[config.mk]
export PLATFORM = asap7
export DESIGN_NAME = tile_reader
export DESIGN_NICKNAME = d
export VERILOG_FILES = /design/src/rtl/gpu_tile_pkg.sv /design/src/rtl/tile_resp_fifo.sv /design/src/rtl/tile_reader.sv
export SDC_FILE = /design/constraint.sdc
export NUM_CORES = 1
export LEC_CHECK = 0
export BUFFER_PORTS_ARGS = -buffer_cell BUFx2_ASAP7_75t_R
export CAP_MARGIN = 40
export CORE_ASPECT_RATIO = 0.6
export CORE_UTILIZATION = 35
export CORNER = BC
export DETAILED_ROUTE_END_ITERATION = 8
export GPL_TIMING_DRIVEN = 0
export PLACE_DENSITY_LB_ADDON = 0.2
export RECOVER_POWER = 100
export SLEW_MARGIN = 20
export SYNTH_ARGS = -nofsm -noshare
export SYNTH_HDL_FRONTEND = slang
export SYNTH_SLANG_ARGS = --single-unit
[constraint.sdc]
# times in ps, capacitances in fF
create_clock -name clk -period 395 [get_ports clk]
set_input_delay 59.25 -clock clk [delete_from_list [all_inputs] [get_ports clk]]
set_output_delay 59.25 -clock clk [all_outputs]
set_load 3 [all_outputs]
[src/rtl/gpu_tile_pkg.sv]
// rtl/gpu_tile_pkg.sv - tile geometry constants and state type shared by tile load/write-back stages
package gpu_tile_pkg;
   localparam int TILE_W        = 32;
   localparam int TILE_H        = 32;
   localparam int WORDS_PER_ROW = 16;
   localparam int TILE_WORDS    = 512;
   localparam int TILE_PIXELS   = 1024;

   typedef enum logic [1:0] {
      S_IDLE  = 2'd0,
      S_READ  = 2'd1,
      S_DRAIN = 2'd2,
      S_DONE  = 2'd3
   } tile_state_e;
endpackage

[src/rtl/tile_resp_fifo.sv]
// rtl/tile_resp_fifo.sv - show-ahead synchronous FIFO buffering read responses
module tile_resp_fifo #(
   parameter int WIDTH = 32,
   parameter int DEPTH = 8
) (
   input  logic                     clk,
   input  logic                     rst,
   input  logic                     i_wr_en,
   input  logic [WIDTH-1:0]         i_wr_data,
   input  logic                     i_rd_en,
   output logic [WIDTH-1:0]         o_rd_data,
   output logic                     o_full,
   output logic                     o_empty,
   output logic [$clog2(DEPTH):0]   o_count
);
   localparam int AW = $clog2(DEPTH);
   localparam int CW = AW + 1;

   logic [WIDTH-1:0] r_mem [DEPTH];
   logic [AW-1:0]    r_wr_ptr;
   logic [AW-1:0]    r_rd_ptr;
   logic [CW-1:0]    r_count;
   logic             w_wr;
   logic             w_rd;

   assign o_full    = (r_count == CW'(DEPTH));
   assign o_empty   = (r_count == '0);
   assign o_count   = r_count;
   assign o_rd_data = r_mem[r_rd_ptr];
   assign w_wr      = i_wr_en && !o_full;
   assign w_rd      = i_rd_en && !o_empty;

   always_ff @(posedge clk) begin
      if (w_wr) begin
         r_mem[r_wr_ptr] <= i_wr_data;
      end
   end

   // DEPTH is a power of two, so the pointers wrap on their own
   always_ff @(posedge clk or posedge rst) begin
      if (rst) begin
         r_wr_ptr <= '0;
         r_rd_ptr <= '0;
         r_count  <= '0;
      end else begin
         if (w_wr) r_wr_ptr <= r_wr_ptr + 1'b1;
         if (w_rd) r_rd_ptr <= r_rd_ptr + 1'b1;
         r_count <= r_count + CW'(w_wr) - CW'(w_rd);
      end
   end
endmodule

[src/rtl/tile_reader.sv]
// rtl/tile_reader.sv - fetches one 32x32 RGB565 tile over Avalon-MM into tile RAM
module tile_reader
   import gpu_tile_pkg::*;
#(
   parameter int MAX_PENDING = 8
) (
   input  logic        clk,
   input  logic        rst,
   input  logic        start,
   input  logic [31:0] addr_in,
   input  logic [15:0] stride_in,
   output logic        busy,
   output logic        done,
   output logic [9:0]  ram_addr_out,
   output logic [15:0] ram_data_out,
   output logic        ram_wren,
   output logic [31:0] master_address,
   output logic        master_read,
   input  logic [31:0] master_read_data,
   input  logic        master_read_data_valid,
   input  logic        master_wait_request
);
   localparam int PW = $clog2(MAX_PENDING) + 1;
   localparam logic [PW-1:0] C_MAX = PW'(MAX_PENDING);

   tile_state_e r_state;
   logic [31:0] r_addr;
   logic [31:0] r_row_base;
   logic [31:0] r_stride;
   logic [9:0]  r_req_cnt;
   logic [9:0]  r_pix;
   logic [9:0]  r_ram_addr;
   logic [15:0] r_ram_data;
   logic [15:0] r_hi;
   logic        r_half;
   logic        r_wren;
   logic [PW-1:0] r_pending;
   logic [PW-1:0] r_outstd;

   logic          w_accept;
   logic          w_fifo_wr;
   logic          w_pop;
   logic          w_start;
   logic          w_fifo_full;
   logic          w_fifo_empty;
   logic [31:0]   w_fifo_data;
   logic [PW-1:0] w_fifo_count;

   assign busy           = (r_state != S_IDLE);
   assign done           = (r_state == S_DONE);
   assign master_read    = (r_state == S_READ) && (r_pending < C_MAX);
   assign master_address = r_addr;
   assign ram_addr_out   = r_ram_addr;
   assign ram_data_out   = r_ram_data;
   assign ram_wren       = r_wren;

   assign w_start   = (r_state == S_IDLE) && start;
   assign w_accept  = master_read && !master_wait_request;
   // beats with no matching request (e.g. left over from before a reset) are dropped
   assign w_fifo_wr = master_read_data_valid && (r_outstd != '0);
   assign w_pop     = !r_half && !w_fifo_empty;

   tile_resp_fifo #(.WIDTH(32), .DEPTH(MAX_PENDING)) u_resp_fifo (
      .clk       (clk),
      .rst       (rst),
      .i_wr_en   (w_fifo_wr),
      .i_wr_data (master_read_data),
      .i_rd_en   (w_pop),
      .o_rd_data (w_fifo_data),
      .o_full    (w_fifo_full),
      .o_empty   (w_fifo_empty),
      .o_count   (w_fifo_count)
   );

   always_ff @(posedge clk or posedge rst) begin
      if (rst) begin
         r_state    <= S_IDLE;
         r_addr     <= '0;
         r_row_base <= '0;
         r_stride   <= '0;
         r_req_cnt  <= '0;
      end else begin
         case (r_state)
            S_IDLE: if (start) begin
               r_state    <= S_READ;
               r_addr     <= addr_in;
               r_row_base <= addr_in;
               r_stride   <= {16'd0, stride_in};
               r_req_cnt  <= '0;
            end
            S_READ: if (w_accept) begin
               r_req_cnt <= r_req_cnt + 10'd1;
               if (r_req_cnt[3:0] == 4'hF) begin
                  r_row_base <= r_row_base + r_stride;
                  r_addr     <= r_row_base + r_stride;
               end else begin
                  r_addr <= r_addr + 32'd4;
               end
               if (r_req_cnt == 10'(TILE_WORDS - 1)) r_state <= S_DRAIN;
            end
            S_DRAIN: if (r_wren && (r_ram_addr == 10'(TILE_PIXELS - 1))) r_state <= S_DONE;
            S_DONE:  r_state <= S_IDLE;
            default: r_state <= S_IDLE;
         endcase
      end
   end

   // pending covers words on the bus plus words waiting in the buffer
   always_ff @(posedge clk or posedge rst) begin
      if (rst) begin
         r_pending <= '0;
         r_outstd  <= '0;
      end else begin
         r_pending <= r_pending + PW'(w_accept) - PW'(w_pop);
         r_outstd  <= r_outstd + PW'(w_accept) - PW'(w_fifo_wr);
      end
   end

   always_ff @(posedge clk or posedge rst) begin
      if (rst) begin
         r_wren     <= 1'b0;
         r_ram_addr <= '0;
         r_ram_data <= '0;
         r_hi       <= '0;
         r_half     <= 1'b0;
         r_pix      <= '0;
      end else begin
         r_wren <= 1'b0;
         if (w_start) begin
            r_pix  <= '0;
            r_half <= 1'b0;
         end else if (w_pop) begin
            r_wren     <= 1'b1;
            r_ram_addr <= r_pix;
            r_ram_data <= w_fifo_data[15:0];
            r_hi       <= w_fifo_data[31:16];
            r_pix      <= r_pix + 10'd1;
            r_half     <= 1'b1;
         end else if (r_half) begin
            r_wren     <= 1'b1;
            r_ram_addr <= r_pix;
            r_ram_data <= r_hi;
            r_pix      <= r_pix + 10'd1;
            r_half     <= 1'b0;
         end
      end
   end

   a_no_overflow: assert property (@(posedge clk) disable iff (rst) !(w_fifo_wr && w_fifo_full));
   a_count_bound: assert property (@(posedge clk) disable iff (rst) w_fifo_count <= r_pending);
endmodule
==> results of run 1 <==
## cell type report
type,instances,share of cell area [%]
flip-flops and latches,420,38.9
plain buffers,161,3.33
inverters,169,2.10
tie cells,164,2.04
repair buffers,170,3.52
well taps,213,1.76
multi-input cells,1618,45.2
clock buffers,30,2.58
clock inverters,11,0.613
## sequential cells by signal, summed over array words and instances, names as in the netlist
register,cells
u_resp_fifo.r_mem,256
master_address,32
r_row_base,32
r_hi,16
r_stride,16
ram_data_out,16
r_pix,10
r_req_cnt,10
ram_addr_out,10
r_outstd,4
r_pending,4
u_resp_fifo.o_count,4
u_resp_fifo.r_rd_ptr,3
u_resp_fifo.r_wr_ptr,3
r_state,2
r_half,1
ram_wren,1
## power groups by stage
stage	sequential [mW]	clock, mW	combinational [mW]
CTS	3.64	1.33	4.98
detailed placement	3.68	0	4.95
floorplan	3.60	0	4.24
global placement	3.69	0	4.91
global route	3.68	1.37	5.19
finish	3.63	1.32	4.99
## worst max-delay path by stage
| stage | startpoint | to | depth (start not counted) | slack (ps) |
|---|---|---|---|---|
| after floorplan | rst | master_address[0] | 1 | 28 |
| after global placement | rst | master_address[21] | 2 | -108 |
| after detailed placement | master_address[4] | master_address[28] | 9 | 68 |
| after CTS | master_address[4] | master_address[28] | 9 | 63 |
| after global routing | master_address[4] | master_address[28] | 9 | 42 |
| final | master_address[4] | master_address[28] | 9 | 45 |
## cells by family (layout without fill, tap and decap cells)
kind of cell    Yosys count  count (layout)  synth area share, %
compound gates          758             758                 24.4
xor+xnor                 70              70                 3.57
fa+ha+maj                15              15                0.717
buf+inv                 330             541                 6.09
flops                   420             420                 43.4
other cells               1             164               0.0139
simple gates            775             775                 21.8
## metal layers
layer / wire (um) / track usage, % / part of all wire, % / up-vias
M6: 0 / 0 / 0 / 0
M3: 3440 / 16.1 / 39 / 1839
M5: 208 / 1.51 / 2.4 / 0
M2: 4020 / 28.6 / 46 / 13336
M7: 0 / 0 / 0 / -
M1: - / - / - / 8541
M4: 1150 / 3.28 / 13 / 196
## metrics by stage
stage / util, % / cell area [um^2]
after detailed placement: 38.3 / 341
after floorplan: - / 322
after CTS: 39.8 / 353
final: 39.6 / 352
after global placement: 38.2 / 339
after global routing: 39.6 / 352
## cell usage in the layout (no fill, tap or decap), types with 3 or more instances in the layout
master,instances
AND4x1,5
OR3x1,85
BUFx12,3
AO32x1,9
FAx1,4
TIEHIx1,164
BUFx8,3
OA31x2,3
AND3x1,44
OA21x2,86
OR2x2,92
OA211x2,120
AOI21x1,24
BUFx24,3
DFFHQNx1,256
AND2x2,96
DFFASRHQNx1,164
XOR2x2,14
OR4x1,29
BUFx16f,20
INVx1,169
OAI21x1,49
XNOR2x2,55
BUFx2,331
AO211x2,3
NOR2x1,299
NAND2x1,111
OA22x2,10
AOI22x1,4
OR5x1,12
AO21x1,425
MAJx2,11
AO22x1,4
AO221x1,11
## timing repair
action	in CTS	in global routing
hold buffers	20	0
hold endpoints to repair	44	0
setup endpoints to repair	0	0
==> flow_metrics.py, run 1 <==
metrics = {
    "clocking": {
        "cts_sinks": 420,
        "ctsHtreeMaxLevel": 1,
        "post_cts_resized": 0,
        "cts_buffers": 23,
        "path_clk_slew_ps": 20,
        "cts_tree": "done",
        "cts.path.max_buffers": 3,
        "postCtsSetupRepairBufs": 0,
        "clk_latency_ps": 76,
        "clock-root-buffer": "BUFx8",
    },
    "routing": {
        "drc_errors": 0,
        "detail-route-antenna-nets": 0,
        "vias": 23912,
        "drt_wl_total_um": 8830,
        "drt-pass1-iter-count": 5,
        "viasPerCell": 8.09,
        "wire_per_inst_um": 2.99,
        "drt_iter0_drc": 509,
    },
    "final_layout": {
        "regArea_um2": 137,
        "antenna_cells": 0,
        "multiInputGateArea_um2": 159,
        "drive_gt1_share_pct": 31.6,
        "fin_nets": 2816,
        "area_delta_synth_final_pct": 11.7,
        "instances_no_fill": 2956,
        "fill_cells": 4331,
    },
    "pwr": {
        "p_clk_share_pct": 13.2,
        "finalPower_mw": 9.94,
        "power.internal_mw": 6.31,
        "irDropWorstVdd_mv": 6.68,
        "switching_share_pct": 36.5,
        "share_comb_of_total_power_pct": 50.2,
        "p_switching_mw": 3.63,
        "total_leakage_power_nw": 204,
        "power-per-cell-area_nw_per_um2": 28200,
        "seq_power_share_pct": 36.6,
    },
    "sta": {
        "min_period_over_period_pct": 88.6,
        "rsz0062_at_grt": "no",
        "tightestPinTransition_ps": 178,
        "report.final.slew_viol_count": 0,
        "relSlewSlack_pct": 44.3,
        "hold_viol": 0,
        "setup_slack_ps": 44.8,
        "fmax_mhz": 2860,
        "clock-skew-final_ps": 10.0,
        "tns_ps": 0,
        "period_needed_ps": 350,
        "finalSetupViolCount": 0,
        "fin_hold_ws_ps": 5.49,
    },
    "flow_run": {
        "max_cap_viol_count": 0,
    },
    "critical_path": {
        "cp_top_family": "simple AND/OR/NAND/NOR gates",
        "cp-end-kind": "flip-flop",
        "cp_data_arrival_time_ps": 419,
        "cp_num_buf_inv": 1,
        "path_max_fanout": 10,
        "crit_path_max_incr_delay_ps": 57,
        "cp-start-kind": "flip-flop",
        "r2r_cells": 9,
        "crit_type": "reg2reg",
        "crit_chain": "OR5x1 > OR5x1 > BUFx2 > OR4x1 > OR3x1 > OR2x2 > OR4x1 > OA211x2 > OA21x2",
        "required_ps": 464,
        "reg2reg_to": "master_address[28]",
        "crit_path_top_delay_cell": "DFFASRHQNx1",
        "rrSetupSlack_ps": 45,
        "reg2reg_from": "master_address[4]",
    },
    "global_routing": {
        "grt_use_total_pct": 10.0,
        "grt_pass1_wl_um": 12700,
        "overflow": 0,
        "grt_max_degree": 48,
        "grt_pass1_vias": 20849,
    },
    "placed_design": {
        "place_inst": 2895,
        "gp_congestion": 0.601,
        "dp_hpwl_um": 6740,
        "portBuffers": 146,
        "pre_cts_ws_ps": 67.8,
    },
    "yosys": {
        "synth_cells": 2369,
        "ys.flop_type": "DFFHQNx1",
        "async_flop_share_pct": 39.0,
        "synth_area_um2": 315,
        "synth_warnings": 1,
        "yosysMostFrequentCell": "AO21x1",
        "ys_top_cells_by_area": "DFFHQNx1 (24%), DFFASRHQNx1 (20%), AO21x1 (12%), NOR2x1 (8.3%), OA211x2 (4.4%)",
        "yosys.area.top_type": "DFFHQNx1",
        "synth.avg_cell_area_um2": 0.133,
        "synth_top_area_share_pct": 23.7,
        "seq_area_frac_synth_pct": 43.4,
        "synth_cell_types": 40,
        "synthTopCellsByCount": "AO21x1 (425), NOR2x1 (299), DFFHQNx1 (256)",
        "ys_ff_latch": 420,
    },
    "die": {
        "dieArea_um2": 1030,
        "die_h_um": 25.2,
        "fp.dieW_um": 40.7,
        "start_util_pct": 35.5,
        "num_rows": 85,
        "core_um2": 889,
        "io_pins": 147,
    },
    "hold_path": {
        "hold_depth": 2,
        "min_to": "u_resp_fifo.r_mem[0][23]",
        "worstHoldStart": "master_read_data[23]",
        "holdCritPathClass": "in2reg",
    },
    "outcome": {
        "status": "complete, no violations",
    },
}
Power figures use the tool's default switching activity.
==> run 2, diff against run 1 <==
--- a/config.mk
+++ b/config.mk
@@ -13,7 +13,6 @@
 export DETAILED_ROUTE_END_ITERATION = 8
 export GPL_TIMING_DRIVEN = 0
 export PLACE_DENSITY_LB_ADDON = 0.2
-export RECOVER_POWER = 100
 export SLEW_MARGIN = 20
 export SYNTH_ARGS = -nofsm -noshare
 export SYNTH_HDL_FRONTEND = slang
==> run 2 against run 1 <==
Against the previous run:
- critical path depth stayed put
- non-clock buffer count did not move
- via count about the same
- setup slack improved by 10 ps
- cell count unchanged
- power is essentially flat
- global-route usage unchanged
- flip-flop and latch count is the same
- clock skew shrank 0.38 ps
- die area did not move
- cell area is 0.31% higher
- first-iteration DRC count increased by 0.39%
- critical path type unchanged
- critical endpoint unchanged
==> flow_metrics.py, run 2 (synthesis gave the netlist of run 1 again) <==
metrics = {
    "flow_run": {
        "max_cap_viol_count": 0,
    },
    "die": {
        "io_pins": 147,
        "die_h_um": 25.2,
        "dieArea_um2": 1030,
        "start_util_pct": 35.5,
        "num_rows": 85,
        "fp.dieW_um": 40.7,
        "core_um2": 889,
    },
    "sta": {
        "period_needed_ps": 340,
        "finalSetupViolCount": 0,
        "tns_ps": 0,
        "min_period_over_period_pct": 86.0,
        "tightestPinTransition_ps": 114,
        "clock-skew-final_ps": 9.65,
        "rsz0062_at_grt": "no",
        "hold_viol": 0,
        "setup_slack_ps": 55.3,
        "fmax_mhz": 2940,
        "report.final.slew_viol_count": 0,
        "relSlewSlack_pct": 64.5,
    },
    "final_layout": {
        "fin_area_um2": 353,
        "regMostFlops": "u_resp_fifo.r_mem",
        "layout_commonest_cell": "AO21x1",
        "antenna_cells": 0,
        "regArea_um2": 137,
        "drive_gt1_share_pct": 31.6,
        "layout_common_cells": "AO21x1 (425), BUFx2 (326), NOR2x1 (299)",
        "fin_nets": 2816,
        "area_delta_synth_final_pct": 12.0,
        "fill_cells": 4324,
        "instances_no_fill": 2956,
        "largest_reg_flops": 256,
        "multiInputGateArea_um2": 159,
    },
    "pwr": {
        "irDropWorstVdd_mv": 6.68,
        "power-per-cell-area_nw_per_um2": 28200,
        "total_leakage_power_nw": 205,
    },
    "placed_design": {
        "dpl_cell_area_um2": 341,
        "portBuffers": 146,
        "dp_hpwl_um": 6740,
        "pre_cts_ws_ps": 67.8,
        "gp_congestion": 0.601,
        "place_inst": 2895,
    },
    "critical_path": {
        "path_max_fanout": 10,
        "crit_type": "reg2reg",
        "reg2reg_to": "master_address[28]",
        "critPathLaunch": "master_address[4]",
        "r2r_cells": 9,
        "reg2reg_from": "master_address[4]",
        "required_ps": 462,
        "rrSetupSlack_ps": 55,
        "cp-end-kind": "flip-flop",
        "cp-start-kind": "flip-flop",
        "critPathCapture": "master_address[28]",
        "cp_data_arrival_time_ps": 407,
    },
    "clocking": {
        "ctsHtreeMaxLevel": 1,
        "cts_buffers": 23,
        "cts_tree": "done",
        "cts_sinks": 420,
        "path_clk_slew_ps": 23,
        "clk_latency_ps": 76,
        "cts.path.max_buffers": 3,
        "clock-root-buffer": "BUFx8",
        "postCtsSetupRepairBufs": 0,
    },
    "global_routing": {
        "overflow": 0,
        "grt_use_total_pct": 10.0,
        "grt_max_degree": 48,
        "grt_pass1_vias": 20849,
        "grt_pass1_wl_um": 12700,
    },
    "routing": {
        "drt_wl_total_um": 8840,
        "wire_per_inst_um": 2.99,
        "drt-pass1-iter-count": 6,
        "detail-route-antenna-nets": 0,
        "viasPerCell": 8.08,
        "drc_errors": 0,
        "vias": 23890,
        "drt_iter0_drc": 511,
    },
    "hold_path": {
        "holdCritPathClass": "in2reg",
    },
    "outcome": {
        "status": "complete, no violations",
    },
}
run 2: changes by cell type in the layout (fill, tap and decap cells not counted):
cell,previous run,this run
INVx3,2,3
INVx1,169,168
BUFx16f,20,24
BUFx2,331,326
BUFx6f,0,1
run 2: critical path, cell delays in order (launching register included):
cell	delay, ps
DFFASRHQNx1	57
OR5x1	50
OR5x1	40
BUFx6f	18
OR4x1	40
OR3x1	32
OR2x2	23
OR4x1	25
OA211x2	27
OA21x2	13
run 2: area by class of cell:
cell class / count / share of cell area [%]
clock inverter: 11 / 0.611
multi-input combinational: 1618 / 45.1
clock buffer: 30 / 2.57
buffer: 161 / 3.34
timing repair buffer: 170 / 3.79
sequential: 420 / 38.7
tie: 164 / 2.03
inverter: 169 / 2.10
tap: 213 / 1.76
run 2: how the worst min path moves through the flow:
stage | from | to | slack (ps) | cells past startpoint
3_3_place_gp | ram_data_out[12] | ram_data_out[12] | 39 | 1
4_1_cts | master_read_data[8] | u_resp_fifo.r_mem[0][8] | 0.03 | 2
5_1_grt | master_read_data[14] | u_resp_fifo.r_mem[7][14] | 3 | 2
6_report | master_read_data[0] | u_resp_fifo.r_mem[4][0] | 5 | 2
2_1_floorplan | ram_data_out[0] | ram_data_out[0] | 38 | 1
3_5_place_dp | ram_data_out[12] | ram_data_out[12] | 40 | 1
run 2: routing by layer:
layer / global-route usage, % / routed length (um) / up-vias
M4: 3.28 / 1170 / 180
M1: - / - / 8541
M2: 28.6 / 4010 / 13403
M7: 0 / 0 / -
M3: 16.1 / 3450 / 1764
M5: 1.51 / 207 / 2
M6: 0 / 0 / 0
run 2: what timing repair did:
action | CTS | global route
hold buffers | 20 | 0
setup endpoints to repair | 0 | 0
resized for setup | 0 | 0
endpoints found under the hold margin | 44 | 0
run 2: through the flow:
stage	hold WS (ps)	power [mW]	utilization (%)
2_1_floorplan	38.0	7.84	-
3_3_place_gp	39.5	8.60	38.2
3_5_place_dp	39.7	8.64	38.3
4_1_cts	0.0257	9.94	39.8
5_1_grt	2.78	10.3	39.8
6_report	5.46	9.95	39.8
run 2: report_power, final:
group	internal [mW]	switching [mW]	leakage (nW)	total (mW)
Combinational	2.68	2.31	136	5.00
Sequential	2.95	0.687	59.0	3.63
Clock	0.686	0.630	10.3	1.32
Total	6.31	3.63	205	9.95
==> run 3, diff against run 2 <==
--- a/config.mk
+++ b/config.mk
@@ -8,7 +8,7 @@
 export BUFFER_PORTS_ARGS = -buffer_cell BUFx2_ASAP7_75t_R
 export CAP_MARGIN = 40
 export CORE_ASPECT_RATIO = 0.6
-export CORE_UTILIZATION = 35
+export CORE_UTILIZATION = 30
 export CORNER = BC
 export DETAILED_ROUTE_END_ITERATION = 8
 export GPL_TIMING_DRIVEN = 0
==> run 3 against run 2 <==
Against the previous run:
- global-route usage decreased by 0.74 points
- via count increased by 2.9%
- die area increased by 16%
- power decreased by 0.36%
- first-iteration DRC count increased by 0.20%
- register-to-register slack about the same
- worst hold slack got worse by 0.27 ps
- cell area decreased by 0.24%
- sequential power about the same
- clock-buffer cell count increased by 1
- core utilization decreased by 5.8 points
- combinational power increased by 1%
- largest power group unchanged
==> flow_metrics.py, run 3 (synthesis gave the netlist of run 1 again) <==
metrics = {
    "sta": {
        "rsz0062_at_grt": "no",
        "min_period_over_period_pct": 86.3,
        "relSlewSlack_pct": 72.2,
        "clock-skew-final_ps": 9.69,
        "fmax_mhz": 2930,
        "tightestPinTransition_ps": 89.0,
        "hold_viol": 0,
        "finalSetupViolCount": 0,
        "report.final.slew_viol_count": 0,
        "period_needed_ps": 341,
    },
    "clocking": {
        "cts_buffers": 23,
        "cts_sinks": 420,
        "post_cts_resized": 0,
        "clk_latency_ps": 77,
        "hold_buffers": 22,
        "cts_tree": "done",
        "postCtsSetupRepairBufs": 0,
        "ctsHtreeMaxLevel": 1,
        "clock-root-buffer": "BUFx8",
        "path_clk_slew_ps": 19,
        "cts.path.max_buffers": 3,
    },
    "die": {
        "num_rows": 92,
        "start_util_pct": 30.4,
        "die_h_um": 27.1,
        "core_um2": 1040,
        "io_pins": 147,
        "dieArea_um2": 1190,
        "fp.dieW_um": 43.9,
    },
    "critical_path": {
        "cp_top_family": "simple AND/OR/NAND/NOR gates",
        "cp_data_arrival_time_ps": 410,
        "path_max_fanout": 10,
        "crit_path_max_incr_delay_ps": 55,
        "critPathLaunch": "master_address[4]",
        "required_ps": 464,
        "crit_chain": "OR5x1 > OR5x1 > BUFx6f > OR4x1 > OR3x1 > OR2x2 > OR4x1 > OA211x2 > OA21x2",
        "cp_num_buf_inv": 1,
        "reg2reg_from": "master_address[4]",
        "crit_type": "reg2reg",
        "cp-start-kind": "flip-flop",
        "cp-end-kind": "flip-flop",
        "crit_path_top_delay_cell": "DFFASRHQNx1",
    },
    "final_layout": {
        "regMostFlops": "u_resp_fifo.r_mem",
        "layout_commonest_cell": "AO21x1",
        "drive_gt1_share_pct": 31.7,
        "layout_common_cells": "AO21x1 (425), BUFx2 (331), NOR2x1 (299)",
        "antenna_cells": 0,
        "final_core_util_pct": 33.9,
        "area_delta_synth_final_pct": 11.8,
        "fin_nets": 2818,
        "instances_no_fill": 2976,
        "largest_reg_flops": 256,
        "fill_cells": 4875,
    },
    "routing": {
        "detail-route-antenna-nets": 0,
        "drc_errors": 0,
        "wire_per_inst_um": 3.16,
        "drt-pass1-iter-count": 4,
        "vias": 24574,
        "drt_wl_total_um": 9420,
        "drt_iter0_drc": 512,
        "viasPerCell": 8.26,
    },
    "placed_design": {
        "place_inst": 2913,
        "dp_hpwl_um": 7100,
        "portBuffers": 146,
        "gp_congestion": 0.579,
    },
    "global_routing": {
        "grt_pass1_wl_um": 13400,
        "grt_pass1_vias": 21181,
        "grt_use_total_pct": 9.26,
        "grt_max_degree": 41,
        "overflow": 0,
    },
    "hold_path": {
        "holdCritPathClass": "in2reg",
        "worstHoldStart": "master_read_data[0]",
    },
    "outcome": {
        "status": "complete, no violations",
    },
    "pwr": {
        "power-per-cell-area_nw_per_um2": 28100,
        "total_leakage_power_nw": 204,
        "irDropWorstVdd_mv": 6.77,
    },
    "flow_run": {
        "max_cap_viol_count": 0,
    },
}
run 3: layout make-up:
| class | instances | area (um^2) | area share, % |
|---|---|---|---|
| repair buffers | 172 | 13.5 | 3.84 |
| well taps | 231 | 6.74 | 1.91 |
| tie cells | 164 | 7.17 | 2.04 |
| plain buffers | 161 | 11.8 | 3.35 |
| multi-input cells | 1618 | 159 | 45.2 |
| flip-flops and latches | 420 | 137 | 38.8 |
| clock inverters | 10 | 1.52 | 0.430 |
| inverters | 169 | 7.42 | 2.11 |
| clock buffers | 31 | 8.18 | 2.32 |
run 3: final timing paths:
check | depth (start not counted) | end | slack, ps
min reg2reg | 1 | ram_data_out[13] | 39
min in group asynchronous | 3 | ram_addr_out[7] | 6
max | 9 | master_address[28] | 54
max in group asynchronous | 6 | r_row_base[22] | 246
min | 2 | u_resp_fifo.r_mem[5][0] | 5
max reg2reg | 9 | master_address[28] | 54
run 3: routing by layer:
metal | track usage (%) | vias to the layer above | wire length, um
M7 | 0 | - | 0
M6 | 0 | 0 | 0
M5 | 1.17 | 0 | 196
M4 | 2.64 | 197 | 1020
M3 | 15.0 | 1748 | 3680
M2 | 27.0 | 14086 | 4520
M1 | - | 8543 | -
run 3: worst register-to-register path, stage by stage (launching register included):
cell and delay, ps:
DFFASRHQNx1 55, OR5x1 51, OR5x1 40, BUFx6f 18, OR4x1 48, OR3x1 33, OR2x2 24, OR4x1 26
OA211x2 27, OA21x2 13
run 3: where the power goes:
group | internal (mW) | leakage [nW] | switching [mW]
Clock | 0.600 | 8.95 | 0.623
Sequential | 2.95 | 59.0 | 0.691
Combinational | 2.68 | 136 | 2.37
run 3: metrics by stage:
step / setup slack (ps) / instance area [um^2] / power [mW] / hold WS (ps) / TNS (ps)
detailed placement: 65.5 / 341 / 8.68 / 39.6 / 0
CTS: 59.6 / 352 / 9.90 / 0.0451 / 0
floorplan: 27.6 / 322 / 7.84 / 38.0 / 0
finish: 54.1 / 352 / 9.91 / 5.19 / 0
global placement: -131 / 340 / 8.65 / 39.4 / -17430
global route: 47.6 / 352 / 10.2 / 1.24 / 0
